**src/rtl/edge_acc_param.sv**
```systemverilog
// ---------------------------------------------------------------------------
// edge_acc_param
//
// Parametrised Sobel edge-detection / pixel-transfer accelerator. It reads a
// packed 8-bit greyscale image (four pixels per 32-bit word, byte k = pixel
// 4w+k) from a single-port synchronous memory and writes the processed image
// to a second region of the same memory.
//
// Modes (sampled when start is accepted):
//   0 : Sobel magnitude, min(255, |Dx|+|Dy|), with a one-pixel zero border
//   1 : invert, 255-p per byte
//   2 : copy
//   3 : reserved, behaves as copy
//
// Ports:
//   clk     : clock, all state updates on the rising edge
//   reset   : asynchronous, active-high
//   start   : level request from the controller
//   mode    : operating mode, see above
//   addr    : word address to memory (valid while en=1)
//   dataR   : read data, returned the cycle after a read request
//   dataW   : write data (valid while en=1 and we=1)
//   en      : memory request
//   we      : 1 = write, 0 = read
//   busy    : high from the cycle after start is accepted until DONE
//   finish  : high while in DONE
// ---------------------------------------------------------------------------
module edge_acc_param #(
  parameter int IMG_W    = 352,
  parameter int IMG_H    = 288,
  parameter int SRC_BASE = 0,
  parameter int DST_BASE = 25344,
  parameter int ADDR_W   = 16
) (
  input  logic              clk,
  input  logic              reset,
  input  logic              start,
  input  logic [1:0]        mode,
  output logic [ADDR_W-1:0] addr,
  input  logic [31:0]       dataR,
  output logic [31:0]       dataW,
  output logic              en,
  output logic              we,
  output logic              busy,
  output logic              finish
);

  // Words per image row and the address constants derived from it. All
  // address arithmetic is done at ADDR_W bits so it wraps naturally.
  localparam int WPR = IMG_W / 4;

  localparam logic [ADDR_W-1:0] SRC_A         = ADDR_W'(SRC_BASE);
  localparam logic [ADDR_W-1:0] DST_A         = ADDR_W'(DST_BASE);
  localparam logic [ADDR_W-1:0] ONE_A         = ADDR_W'(1);
  localparam logic [ADDR_W-1:0] ROW_A         = ADDR_W'(WPR);
  localparam logic [ADDR_W-1:0] ROW2_A        = ADDR_W'(2 * WPR);
  localparam logic [ADDR_W-1:0] LAST_COL      = ADDR_W'(WPR - 1);
  localparam logic [ADDR_W-1:0] LAST_ROW_BASE = ADDR_W'((IMG_H - 3) * WPR);
  localparam logic [ADDR_W-1:0] BOT_BASE      = ADDR_W'((IMG_H - 1) * WPR);
  localparam logic [ADDR_W-1:0] LAST_WORD     = ADDR_W'(WPR * IMG_H - 1);

  typedef enum logic [2:0] {
    S_IDLE,
    S_CLR_TOP,
    S_PROC,
    S_CLR_BOT,
    S_XFER,
    S_DONE
  } state_t;

  state_t              state_reg, state_next;
  logic [1:0]          mode_reg, mode_next;
  // Word column inside the current row (CLR_TOP, PROC, CLR_BOT).
  logic [ADDR_W-1:0]   col_reg, col_next;
  // Word index of row y-1 while processing output row y.
  logic [ADDR_W-1:0]   row_base_reg, row_base_next;
  // Linear word index used by XFER.
  logic [ADDR_W-1:0]   word_reg, word_next;
  // Slot inside a row prime (0..2) or a column (0..3); bit 0 is the
  // read/write toggle in XFER.
  logic [1:0]          phase_reg, phase_next;
  // High during the three priming reads at the start of each Sobel row.
  logic                prime_reg, prime_next;

  // Sliding window: rightmost pixel of column c-1, full column c, and the
  // first two rows of column c+1 (the third row arrives on dataR in the
  // write slot and is used directly).
  logic [2:0][7:0]     prev_reg, prev_next;
  logic [2:0][31:0]    cur_reg, cur_next;
  logic [1:0][31:0]    nxt_reg, nxt_next;

  logic                last_col;
  logic [ADDR_W-1:0]   row_off;
  logic [31:0]         nxt2;
  logic [2:0][47:0]    win_row;
  logic [3:0][7:0]     lane_pix;

  assign last_col = (col_reg == LAST_COL);

  // Row offset for the three read slots: y-1, y, y+1.
  assign row_off = (phase_reg == 2'd1) ? ROW_A :
                   (phase_reg == 2'd2) ? ROW2_A : '0;

  // Beyond the right edge there is no data; the neighbour column is zero.
  assign nxt2 = last_col ? 32'd0 : dataR;

  // Each window row is six bytes: [0] = prev, [1..4] = current word,
  // [5] = first byte of the next word.
  genvar gi;
  generate
    for (gi = 0; gi < 3; gi++) begin : g_row
      logic [7:0] right_byte;
      if (gi == 2) begin : g_live
        assign right_byte = nxt2[7:0];
      end else begin : g_held
        assign right_byte = nxt_reg[gi][7:0];
      end
      assign win_row[gi] = {right_byte, cur_reg[gi], prev_reg[gi]};
    end
  endgenerate

  // Four Sobel lanes, one per pixel of the output word. Lane gi is centred
  // on window byte gi+1.
  generate
    for (gi = 0; gi < 4; gi++) begin : g_lane
      logic [10:0] s11, s12, s13, s21, s23, s31, s32, s33;
      logic [10:0] gx_pos, gx_neg, gy_pos, gy_neg;
      logic [10:0] dx, dy, ax, ay;
      logic [11:0] mag;
      logic        border;

      assign s11 = {3'b000, win_row[0][8*gi      +: 8]};
      assign s12 = {3'b000, win_row[0][8*gi + 8  +: 8]};
      assign s13 = {3'b000, win_row[0][8*gi + 16 +: 8]};
      assign s21 = {3'b000, win_row[1][8*gi      +: 8]};
      assign s23 = {3'b000, win_row[1][8*gi + 16 +: 8]};
      assign s31 = {3'b000, win_row[2][8*gi      +: 8]};
      assign s32 = {3'b000, win_row[2][8*gi + 8  +: 8]};
      assign s33 = {3'b000, win_row[2][8*gi + 16 +: 8]};

      // Each partial sum is at most 1020, so the 11-bit two's-complement
      // difference is exact and its top bit is the sign.
      assign gx_pos = s13 + {s23[9:0], 1'b0} + s33;
      assign gx_neg = s11 + {s21[9:0], 1'b0} + s31;
      assign gy_pos = s11 + {s12[9:0], 1'b0} + s13;
      assign gy_neg = s31 + {s32[9:0], 1'b0} + s33;
      assign dx     = gx_pos - gx_neg;
      assign dy     = gy_pos - gy_neg;
      assign ax     = dx[10] ? (~dx + 11'd1) : dx;
      assign ay     = dy[10] ? (~dy + 11'd1) : dy;
      assign mag    = {1'b0, ax} + {1'b0, ay};

      // Leftmost pixel of word 0 and rightmost pixel of the last word.
      assign border = ((gi == 0) && (col_reg == '0)) || ((gi == 3) && last_col);

      assign lane_pix[gi] = border          ? 8'h00 :
                            (mag > 12'd255) ? 8'hFF : mag[7:0];
    end
  endgenerate

  // State and datapath registers.
  always_ff @(posedge clk or posedge reset) begin
    if (reset) begin
      state_reg    <= S_IDLE;
      mode_reg     <= 2'd0;
      col_reg      <= '0;
      row_base_reg <= '0;
      word_reg     <= '0;
      phase_reg    <= 2'd0;
      prime_reg    <= 1'b0;
      prev_reg     <= '0;
      cur_reg      <= '0;
      nxt_reg      <= '0;
    end else begin
      state_reg    <= state_next;
      mode_reg     <= mode_next;
      col_reg      <= col_next;
      row_base_reg <= row_base_next;
      word_reg     <= word_next;
      phase_reg    <= phase_next;
      prime_reg    <= prime_next;
      prev_reg     <= prev_next;
      cur_reg      <= cur_next;
      nxt_reg      <= nxt_next;
    end
  end

  // Next-state and memory-interface logic.
  always_comb begin
    state_next    = state_reg;
    mode_next     = mode_reg;
    col_next      = col_reg;
    row_base_next = row_base_reg;
    word_next     = word_reg;
    phase_next    = phase_reg;
    prime_next    = prime_reg;
    prev_next     = prev_reg;
    cur_next      = cur_reg;
    nxt_next      = nxt_reg;

    en     = 1'b0;
    we     = 1'b0;
    addr   = '0;
    dataW  = 32'd0;
    busy   = (state_reg != S_IDLE) && (state_reg != S_DONE);
    finish = (state_reg == S_DONE);

    case (state_reg)
      S_IDLE: begin
        if (start) begin
          mode_next     = mode;
          col_next      = '0;
          row_base_next = '0;
          word_next     = '0;
          phase_next    = 2'd0;
          prime_next    = 1'b1;
          state_next    = (mode == 2'd0) ? S_CLR_TOP : S_XFER;
        end
      end

      S_CLR_TOP: begin
        en   = 1'b1;
        we   = 1'b1;
        addr = DST_A + col_reg;
        if (last_col) begin
          col_next   = '0;
          state_next = S_PROC;
        end else begin
          col_next = col_reg + ONE_A;
        end
      end

      S_PROC: begin
        if (prime_reg) begin
          // Read column 0 of rows y-1, y, y+1; each result lands one
          // cycle later, the last one in slot 0 of column 0.
          en   = 1'b1;
          addr = SRC_A + row_base_reg + row_off;
          case (phase_reg)
            2'd0:    prev_next   = '0;
            2'd1:    cur_next[0] = dataR;
            2'd2:    cur_next[1] = dataR;
            default: ;
          endcase
          if (phase_reg == 2'd2) begin
            phase_next = 2'd0;
            prime_next = 1'b0;
            col_next   = '0;
          end else begin
            phase_next = phase_reg + 2'd1;
          end
        end else if (phase_reg != 2'd3) begin
          // Fetch column c+1; slots stay idle on the last column.
          if (!last_col) begin
            en   = 1'b1;
            addr = SRC_A + row_base_reg + row_off + col_reg + ONE_A;
          end
          if ((phase_reg == 2'd0) && (col_reg == '0)) cur_next[2] = dataR;
          if (phase_reg == 2'd1) nxt_next[0] = last_col ? 32'd0 : dataR;
          if (phase_reg == 2'd2) nxt_next[1] = last_col ? 32'd0 : dataR;
          phase_next = phase_reg + 2'd1;
        end else begin
          // Write column c of row y, then slide the window one word left.
          en    = 1'b1;
          we    = 1'b1;
          addr  = DST_A + row_base_reg + ROW_A + col_reg;
          dataW = lane_pix;
          for (int r = 0; r < 3; r++) begin
            prev_next[r] = cur_reg[r][31:24];
          end
          cur_next[0] = nxt_reg[0];
          cur_next[1] = nxt_reg[1];
          cur_next[2] = nxt2;
          phase_next  = 2'd0;
          if (last_col) begin
            col_next = '0;
            if (row_base_reg == LAST_ROW_BASE) begin
              state_next = S_CLR_BOT;
            end else begin
              row_base_next = row_base_reg + ROW_A;
              prime_next    = 1'b1;
            end
          end else begin
            col_next = col_reg + ONE_A;
          end
        end
      end

      S_CLR_BOT: begin
        en   = 1'b1;
        we   = 1'b1;
        addr = DST_A + BOT_BASE + col_reg;
        if (last_col) begin
          col_next   = '0;
          state_next = S_DONE;
        end else begin
          col_next = col_reg + ONE_A;
        end
      end

      S_XFER: begin
        en = 1'b1;
        if (!phase_reg[0]) begin
          addr       = SRC_A + word_reg;
          phase_next = 2'd1;
        end else begin
          // Read data from the previous cycle is written straight back.
          we         = 1'b1;
          addr       = DST_A + word_reg;
          dataW      = (mode_reg == 2'd1) ? ~dataR : dataR;
          phase_next = 2'd0;
          if (word_reg == LAST_WORD) begin
            state_next = S_DONE;
          end else begin
            word_next = word_reg + ONE_A;
          end
        end
      end

      S_DONE: begin
        // Wait for start to drop so a held request cannot retrigger.
        if (!start) state_next = S_IDLE;
      end

      default: state_next = S_IDLE;
    endcase
  end

endmodule

```
**config.mk**
```make
export PLATFORM = ihp-sg13g2
export DESIGN_NAME = edge_acc_param
export DESIGN_NICKNAME = d
export VERILOG_FILES = /design/src/rtl/edge_acc_param.sv
export SDC_FILE = /design/constraint.sdc
export NUM_CORES = 1
export LEC_CHECK = 0
export ABC_AREA = 0
export BUFFER_PORTS_ARGS = -buffer_cell sg13g2_buf_2
export CORE_MARGIN = 24
export CORE_UTILIZATION = 60
export DETAILED_ROUTE_END_ITERATION = 8
export GPL_ROUTABILITY_DRIVEN = 0
export PLACE_DENSITY = 0.8
export SETUP_SLACK_MARGIN = 0.1
export SLEW_MARGIN = 5
export SYNTH_ARGS = -nofsm -noshare
export SYNTH_HDL_FRONTEND = slang
export SYNTH_SLANG_ARGS = --single-unit
```
**constraint.sdc**
```tcl
create_clock -name clk -period 4.7 [get_ports clk]
set_input_delay 0.47 -clock clk [delete_from_list [all_inputs] [get_ports clk]]
set_output_delay 0.47 -clock clk [all_outputs]
set_load 0.005 [all_outputs]
```
==> results.cfg, run 1 <==
[worst_setup_path]
crit_slowest_cell = dfrbpq_2
slowest_delay_ps = 230
cp.arrival_ps = 4270
r2r-end = nxt_reg[30]
crit_required_ps = 4230
cp-start-kind = register
rrSetupSlack_ps = 2090
r2r_start = state_reg[2]
cp-end-kind = output port
criticalPathCategory = reg -> out
critPathLaunch = cur_reg[17]
cp_max_fo = 6
r2r_cells = 10

[sta]
worst_slew_margin_rel = 0.678
fin_crit_ps = 4740
hold_viol = 0
finClkSkew_ps = 14.4
setup_viol = 3
timing.fmax_mhz = 211
setup_ws_ps = -41.2
maxSlewViolCount = 0
drv_fanout = 0
worst_pin_slew_ps = 807
setup_tns_ps = -48.3
min_period_over_period = 1.01
rsz0062_at_grt = true

[pwr]
switching_share = 0.193
power.density_nw_per_um2 = 76.8
p_sw_mw = 0.956
p_clk_frac = 0.396
seq_power_share = 0.515
p_int_mw = 4.00
cellLeakagePower_nw = 2460
combinationalPowerShare = 0.089
peakVddDrop_v = 0.00401

[logic_synthesis]
avgSynthCellArea_um2 = 11.5
syn_nets = 5212
synth.yosys.seq_area_share = 0.194
ys_warn_count = 1
synth_seq_cells = 237
ys_types = 32
netlist_area_um2 = 59700
synth.area.top_cells = dfrbpq_1, xnor2_1, o21ai_1
netlist.area_leader.share = 0.194
yosys.area.top_type = dfrbpq_1
synth_cells = 5175

[grt]
grt_util_metal3 = 0.247
antenna_found_initial = 0
gr-usage-all-layers = 0.153
grt_use_metal2 = 0.362
grt_use_metal4 = 0.0131
gr-total-overflow = 0
grt_max_degree = 9
grt_pass1_vias = 33600
grt_pass1_wl_um = 239000
top_usage_layer = Metal2

[cts]
cts_made_buffers = 39
cts.sinks = 237
cts_tree = built
cts_hold_buf = 0
cts.path.max_buffers = 3
htreeDepth = 3
clkSlewWorstSetupHoldPaths_ps = 20
cts_root_buf = buf_16
clock_latency_ps = 270

[placement]
post-dp-hpwl_um = 131000
place_area_um2 = 58300
io_buffers = 88

[route]
dr.pass1.iters = 6
vias = 38400
drt_wl_total_um = 166000
viasPerCell = 7.03
avgRoutedWirePerCell_um = 30.3
drc = 0
drtIter0Drc = 3711
ant_nets = 0

[cells_and_area]
final_area_um2 = 64500
syn2layout_area_growth_pct = 8.07
n_antenna_cell = 0
largest_register_ffs = 96
layout_common_cells = buf_1, o21ai_1, xnor2_1
fin_util = 0.660
layout_commonest_cell = buf_1
final_nets = 5501
drive_gt1_frac = 0.0849

[floorplan]
die_x_um = 363
pin_count = 89
rows = 82
dieArea_um2 = 132000
fp.coreArea_um2 = 97700
die-height_um = 363
start_util = 0.611
taps = 0

[worst_hold_path]
hp-class = reg -> reg
hold_end = nxt_reg[55]
hold_path_depth = 2
holdCritStartpoint = nxt_reg[55]

[status]
status = finished with violations
violations = negative setup slack

[flow_run]
drv_cap = 0
worst max path at each step:
stage          slack [ps]   endpoint
6_report              -40   dataW[8]
5_1_grt              -320  dataW[29]
4_1_cts                90  dataW[29]
3_5_place_dp         -210  dataW[29]
3_3_place_gp          -70  dataW[29]
2_1_floorplan         540   dataW[1]
logic make-up (layout without fill, tap and decap cells):
family | Yosys count | in the layout | share of synthesized area
AND/OR/NAND/NOR | 1904 | 1904 | 0.270
buffers and inverters | 878 | 1169 | 0.108
flip-flops | 237 | 237 | 0.194
multiplexers | 69 | 69 | 0.0210
AO/OA/AOI/OAI | 1336 | 1336 | 0.225
XOR/XNOR | 751 | 751 | 0.183
power groups by stage:
stage          Clock (mW)  Sequential, mW  Combinational [mW]
5_1_grt              2.01            2.55               0.472
3_5_place_dp            0            2.57               0.374
3_3_place_gp            0            2.57               0.368
4_1_cts              1.93            2.55               0.404
6_report             1.96            2.55               0.441
2_1_floorplan           0            2.58               0.276
cell usage after synthesis, drive strengths merged:
library cell	count
and4	13
nand3b	23
nor2b	79
a22oi	104
or4	11
xnor2	582
nor3	136
inv	182
nand3	142
a221oi	117
or3	35
nor4	35
and2	148
nor2	411
xor2	169
or2	79
a21oi	397
nand4	53
and3	46
mux2	69
a21o	125
nand2b	85
buf	696
o21ai	593
dfrbpq	237
nand2	608
layout make-up:
class / instances / area (um2)
sequential: 237 / 11700
clock inverter: 2 / 12.7
fill: 5085 / 33200
multi-input combinational: 4060 / 42300
clock buffer: 41 / 1860
inverter: 182 / 1000
timing repair buffer: 944 / 7690
critical path, delay by kind of cell (launching register included):
| family | cells | cell delay (ps) |
|---|---|---|
| flip-flops | 1 | 230 |
| AO/OA/AOI/OAI | 9 | 1200 |
| AND/OR/NAND/NOR | 8 | 950 |
| buffers and inverters | 9 | 1070 |
| XOR/XNOR | 3 | 550 |
metal layers:
metal	vias up	wire, um
Metal1	17900	-
Metal2	17600	71200
Metal3	2815	72700
Metal4	126	20400
Metal5	-	1540
metrics by stage:
step                      power, mW  instances  worst slack [ps]  hold WS, ps
after floorplan                2.86       5175               539          260
after global placement         2.94       4999             -65.5          270
after detailed placement       2.94       4999              -206          274
after CTS                      4.89       5261              92.7          281
after global routing           5.04       5466              -323          298
final                          4.95       5466             -41.2          279
what timing repair did:
action	4_1_cts	5_1_grt
setup endpoints to repair	32	33
pin swaps	148	230
resized for setup	101	165
setup buffers	219	205
Power figures use the tool's default switching activity.
==> inputs of run 2 (changes only) <==
Settings changed: CORE_UTILIZATION 60 to 61, CTS_CLUSTER_SIZE set to 5, PLACE_DENSITY 0.8 to 0.78.
Clock period 4.7 ns to 5.1 ns, I/O delays scaled along.
==> results.cfg, run 2 (synthesis gave the netlist of run 1 again) <==
[status]
status = finished clean

[route]
ant_nets = 0
dr.pass1.iters = 5
avgRoutedWirePerCell_um = 30.6
viasPerCell = 7.03
drtIter0Drc = 3409
wl_metal4_um = 16800
vias = 36800
wl_metal3_um = 72200
drc = 0
routed.top_layer = Metal5
drt_wl_total_um = 160000
wl_metal2_um = 69500

[sta]
worst_pin_slew_ps = 614
setup_tns_ps = 0
rsz0062_at_grt = true
worst_slew_margin_rel = 0.755
hold_viol = 0
min_period_over_period = 0.948
finClkSkew_ps = 14.6
timing.fmax_mhz = 207
drv_fanout = 0
fin_crit_ps = 4830
setup_viol = 0
hold_slack_ps = 278
maxSlewViolCount = 0

[worst_setup_path]
crit_required_ps = 4590
cp_max_fo = 7
cp-end-kind = output port
rrSetupSlack_ps = 2040
crit_slowest_cell = xor2_1
r2r-end = row_base_reg[15]
cp-start-kind = register
slowest_delay_ps = 240
crit_top_cell = buf_1
r2r_cells = 16
r2r_start = col_reg[8]
criticalPathCategory = reg -> out
cp.arrival_ps = 4320

[floorplan]
pin_count = 89
die_x_um = 361
dieArea_um2 = 130000
start_util = 0.617
die-height_um = 361
taps = 0
fp.coreArea_um2 = 96900
rows = 82

[cells_and_area]
n_antenna_cell = 0
drive_gt1_frac = 0.0588
largest_register_ffs = 96
final_area_um2 = 62800
layout_commonest_cell = nand2_1
layout_common_cells = nand2_1, o21ai_1, xnor2_1
fillCellCount = 5243
final_nets = 5275
syn2layout_area_growth_pct = 5.13

[placement]
io_buffers = 88
place_area_um2 = 57800
post-dp-hpwl_um = 130000

[pwr]
total_power_mw = 5.09
cellLeakagePower_nw = 2470
peakVddDrop_v = 0.00224
power.density_nw_per_um2 = 81.1

[worst_hold_path]
hp-class = reg -> reg
holdCritStartpoint = nxt_reg[54]
hold_path_depth = 2
hold_end = nxt_reg[54]

[cts]
clock_latency_ps = 290
cts.sinks = 237
cts_tree = built
htreeDepth = 3
clkSlewWorstSetupHoldPaths_ps = 30
cts.path.max_buffers = 3
cts_hold_buf = 0
cts_made_buffers = 57
cts_root_buf = buf_16

[grt]
grt_max_degree = 9
gr-total-overflow = 0
grt_pass1_vias = 32600
grt_pass1_wl_um = 232000
gr-usage-all-layers = 0.150
antenna_found_initial = 0

[flow_run]
drv_cap = 0
==> run 2: cell types whose count changed in the layout (fill, tap and decap cells not counted), moves of 13 or more <==
cell,previous run,this run
a21oi_1,358,380
a21oi_2,39,17
buf_1,693,522
buf_16,41,57
buf_2,216,159
buf_8,21,8
dfrbpq_1,210,227
dfrbpq_2,27,10
nand2_1,580,603
nand2_2,28,5
==> run 2: what timing repair did <==
item	in CTS	in global routing
endpoints found under the hold margin	0	0
setup buffers	38	209
pin swaps	28	145
resized for setup	10	86
cloned	0	0
endpoints found under the setup margin	26	32
==> run 2: area by class of cell <==
type                    count  area (um2)  share of cell area
clock buffers              58        2610              0.0416
inverters                 182         992              0.0158
multi-input cells        4060       42000               0.669
flip-flops and latches    237       11600               0.185
repair buffers            700        5570              0.0887
==> run 2: critical path, delay by kind of cell, from the launching register on <==
kind	cells	cell delay [ps]
AOI/OAI and AO/OA	12	1400
buffers and inverters	9	1050
and+or+nand+nor	6	800
xor gates and xnor gates	2	370
muxes	1	210
DFF	1	200
==> run 2: per-stage QoR <==
| step | setup slack [ps] | utilization | std cells |
|---|---|---|---|
| floorplan | 374 | - | 5175 |
| global placement | -41.4 | 0.596 | 4932 |
| detailed placement | -36.8 | 0.596 | 4932 |
| CTS | 101 | 0.627 | 5028 |
| global route | -26.7 | 0.648 | 5237 |
| finish | 266 | 0.648 | 5237 |
==> run 2: worst max path at each step <==
| stage | startpoint | endpoint | slack (ps) |
|---|---|---|---|
| floorplan | reset | col_reg[0] | 370 |
| global placement | col_reg[7] | dataW[30] | -40 |
| detailed placement | col_reg[15] | dataW[29] | -40 |
| CTS | col_reg[15] | dataW[24] | 100 |
| global route | cur_reg[72] | dataW[6] | -30 |
| finish | cur_reg[84] | dataW[24] | 270 |
==> run 2: report_power, final <==
group | switching (mW) | total [mW] | internal, mW
registers | 0 | 2.35 | 2.35
logic | 0.230 | 0.371 | 0.140
clock network | 0.734 | 2.37 | 1.63
total | 0.964 | 5.09 | 4.13
==> run 2: per-layer routing <==
| metal | up-vias | track usage |
|---|---|---|
| Metal1 | 17500 | - |
| Metal2 | 17000 | 0.345 |
| Metal3 | 2214 | 0.250 |
| Metal4 | 134 | 0.0130 |
| Metal5 | - | 0.00329 |
==> inputs of run 3 (changes only) <==
Settings changed: ABC_AREA 0 to 1, BUFFER_PORTS_ARGS -buffer_cell sg13g2_buf_2 to not set, CAP_MARGIN set to 0, DONT_BUFFER_PORTS set to 1.
==> results.cfg, run 3 <==
[floorplan]
fp.coreArea_um2 = 74900
die_x_um = 323
dieArea_um2 = 104000
die-height_um = 323
taps = 0
rows = 72
start_util = 0.617
pin_count = 89

[route]
ant_nets = 0
drc = 0
vias = 25700
wl_metal4_um = 10800
drt_wl_total_um = 110000
wl_metal2_um = 54000
avgRoutedWirePerCell_um = 27.5
dr.pass1.iters = 7
drtIter0Drc = 2046
viasPerCell = 6.42
wl_metal3_um = 45000

[logic_synthesis]
synth_cells = 3876
ys.flop_type = dfrbpq_1
synthTopCellsByCount = nand2_1, inv_1, o21ai_1
avgSynthCellArea_um2 = 11.9
ys_warn_count = 1
netlist_area_um2 = 46200
netlist.area_leader.share = 0.251
ys_types = 37
yosysMostFrequentCell = nand2_1
syn_nets = 3913
synth_seq_cells = 237
synth.area.top_cells = dfrbpq_1, xnor2_1, nand2_1
yosys.area.top_type = dfrbpq_1
synth.yosys.seq_area_share = 0.251

[cells_and_area]
final_nets = 4038
fin_util = 0.644
n_antenna_cell = 0
drive_gt1_frac = 0.0850
largest_register_ffs = 96
layout_common_cells = nand2_1, inv_1, o21ai_1
layout_commonest_cell = nand2_1
final_area_um2 = 48200
syn2layout_area_growth_pct = 4.44

[placement]
post-dp-hpwl_um = 89100
io_buffers = 0
place_area_um2 = 44300

[worst_setup_path]
criticalPathCategory = reg -> out
crit_slowest_cell = dfrbpq_2
crit_family = simple AND/OR/NAND/NOR gates
worst-path-buf-inv = 11
cp-end-kind = output port
cp-start-kind = register
cp.arrival_ps = 4320
cp_max_fo = 7
slowest_delay_ps = 230
crit_required_ps = 4590

[sta]
drv_fanout = 0
maxSlewViolCount = 0
hold_viol = 0
timing.fmax_mhz = 207
rsz0062_at_grt = true
finClkSkew_ps = 16.1
setup_viol = 0
worst_slew_margin_rel = 0.767
worst_pin_slew_ps = 584
fin_crit_ps = 4830
min_period_over_period = 0.947
hold_slack_ps = 295

[cts]
cts_root_buf = buf_8
cts_made_buffers = 57
cts.sinks = 237
cts.path.max_buffers = 3
clock_latency_ps = 330
htreeDepth = 3
clkSlewWorstSetupHoldPaths_ps = 20
cts_tree = built

[grt]
grt_max_degree = 9
gr-usage-all-layers = 0.132
gr-total-overflow = 0
antenna_found_initial = 0
grt_pass1_wl_um = 160000
grt_pass1_vias = 22800

[status]
status = finished clean

[worst_hold_path]
hp-class = in -> reg

[flow_run]
drv_cap = 0
-- run 3: cell count changes in the layout (fill, tap and decap cells not counted), sizes merged, moves of 100 or more --
cell,delta
nor2,-129
a21o,-100
o21ai,-193
buf,-374
inv,+267
a221oi,-110
and2,-124
a21oi,-179
xnor2,-191
nand3,+151
nand2,+143
-- run 3: layout make-up --
cell class              instances  area (um2)
multi-input cells            2930       29100
fillers                      4025       26600
flip-flops and latches        237       11700
inverters                     449        2580
repair buffers                326        2520
clock buffers                  58        2410
-- run 3: cell families (layout without fill, tap and decap cells) --
group	Yosys count	count (layout)	share of synthesized area
mux	6	6	0.00236
xor+xnor	599	599	0.188
simple gates	1664	1664	0.302
flops	237	237	0.251
compound gates	661	661	0.134
buf+inv	709	833	0.122
-- run 3: worst paths after layout --
kind | startpoint | slack [ps] | cells after the start | end
worst max-delay path | cur_reg[90] | 270 | 42 | dataW[18]
worst min-delay path | dataR[19] | 300 | 2 | nxt_reg[19]
worst max register to register | state_reg[2] | 1800 | 15 | g_lane[0].s31[0]
worst min register to register | mode_reg[1] | 300 | 2 | mode_reg[1]
max in group asynchronous | reset | 3210 | 7 | cur_reg[65]
min in group asynchronous | reset | 470 | 1 | nxt_reg[22]
-- run 3: through the flow --
step,TNS (ps),instances,worst slack [ps]
final,0,4000,269
after global routing,-188,4000,-110
after CTS,0,3843,109
after detailed placement,0,3778,365
after global placement,0,3778,544
after floorplan,0,3876,374
-- run 3: timing repair --
action	in CTS	in global routing
endpoints found under the hold margin	0	0
pin swaps	6	82
resized for setup	3	65
setup endpoints to repair	5	32
gates cloned	0	0
setup buffers	7	157
hold buffers	0	0
-- run 3: routing by layer --
metal,part of all wire,up-vias,GRT usage
Metal5,0.0018,-,0
Metal4,0.098,27,0.0107
Metal3,0.41,1327,0.198
Metal2,0.49,11700,0.332
Metal1,-,12600,-
Power of run 3 is not shown: default switching activity piles up to over one toggle a cycle in this logic, so the estimate is an artifact.
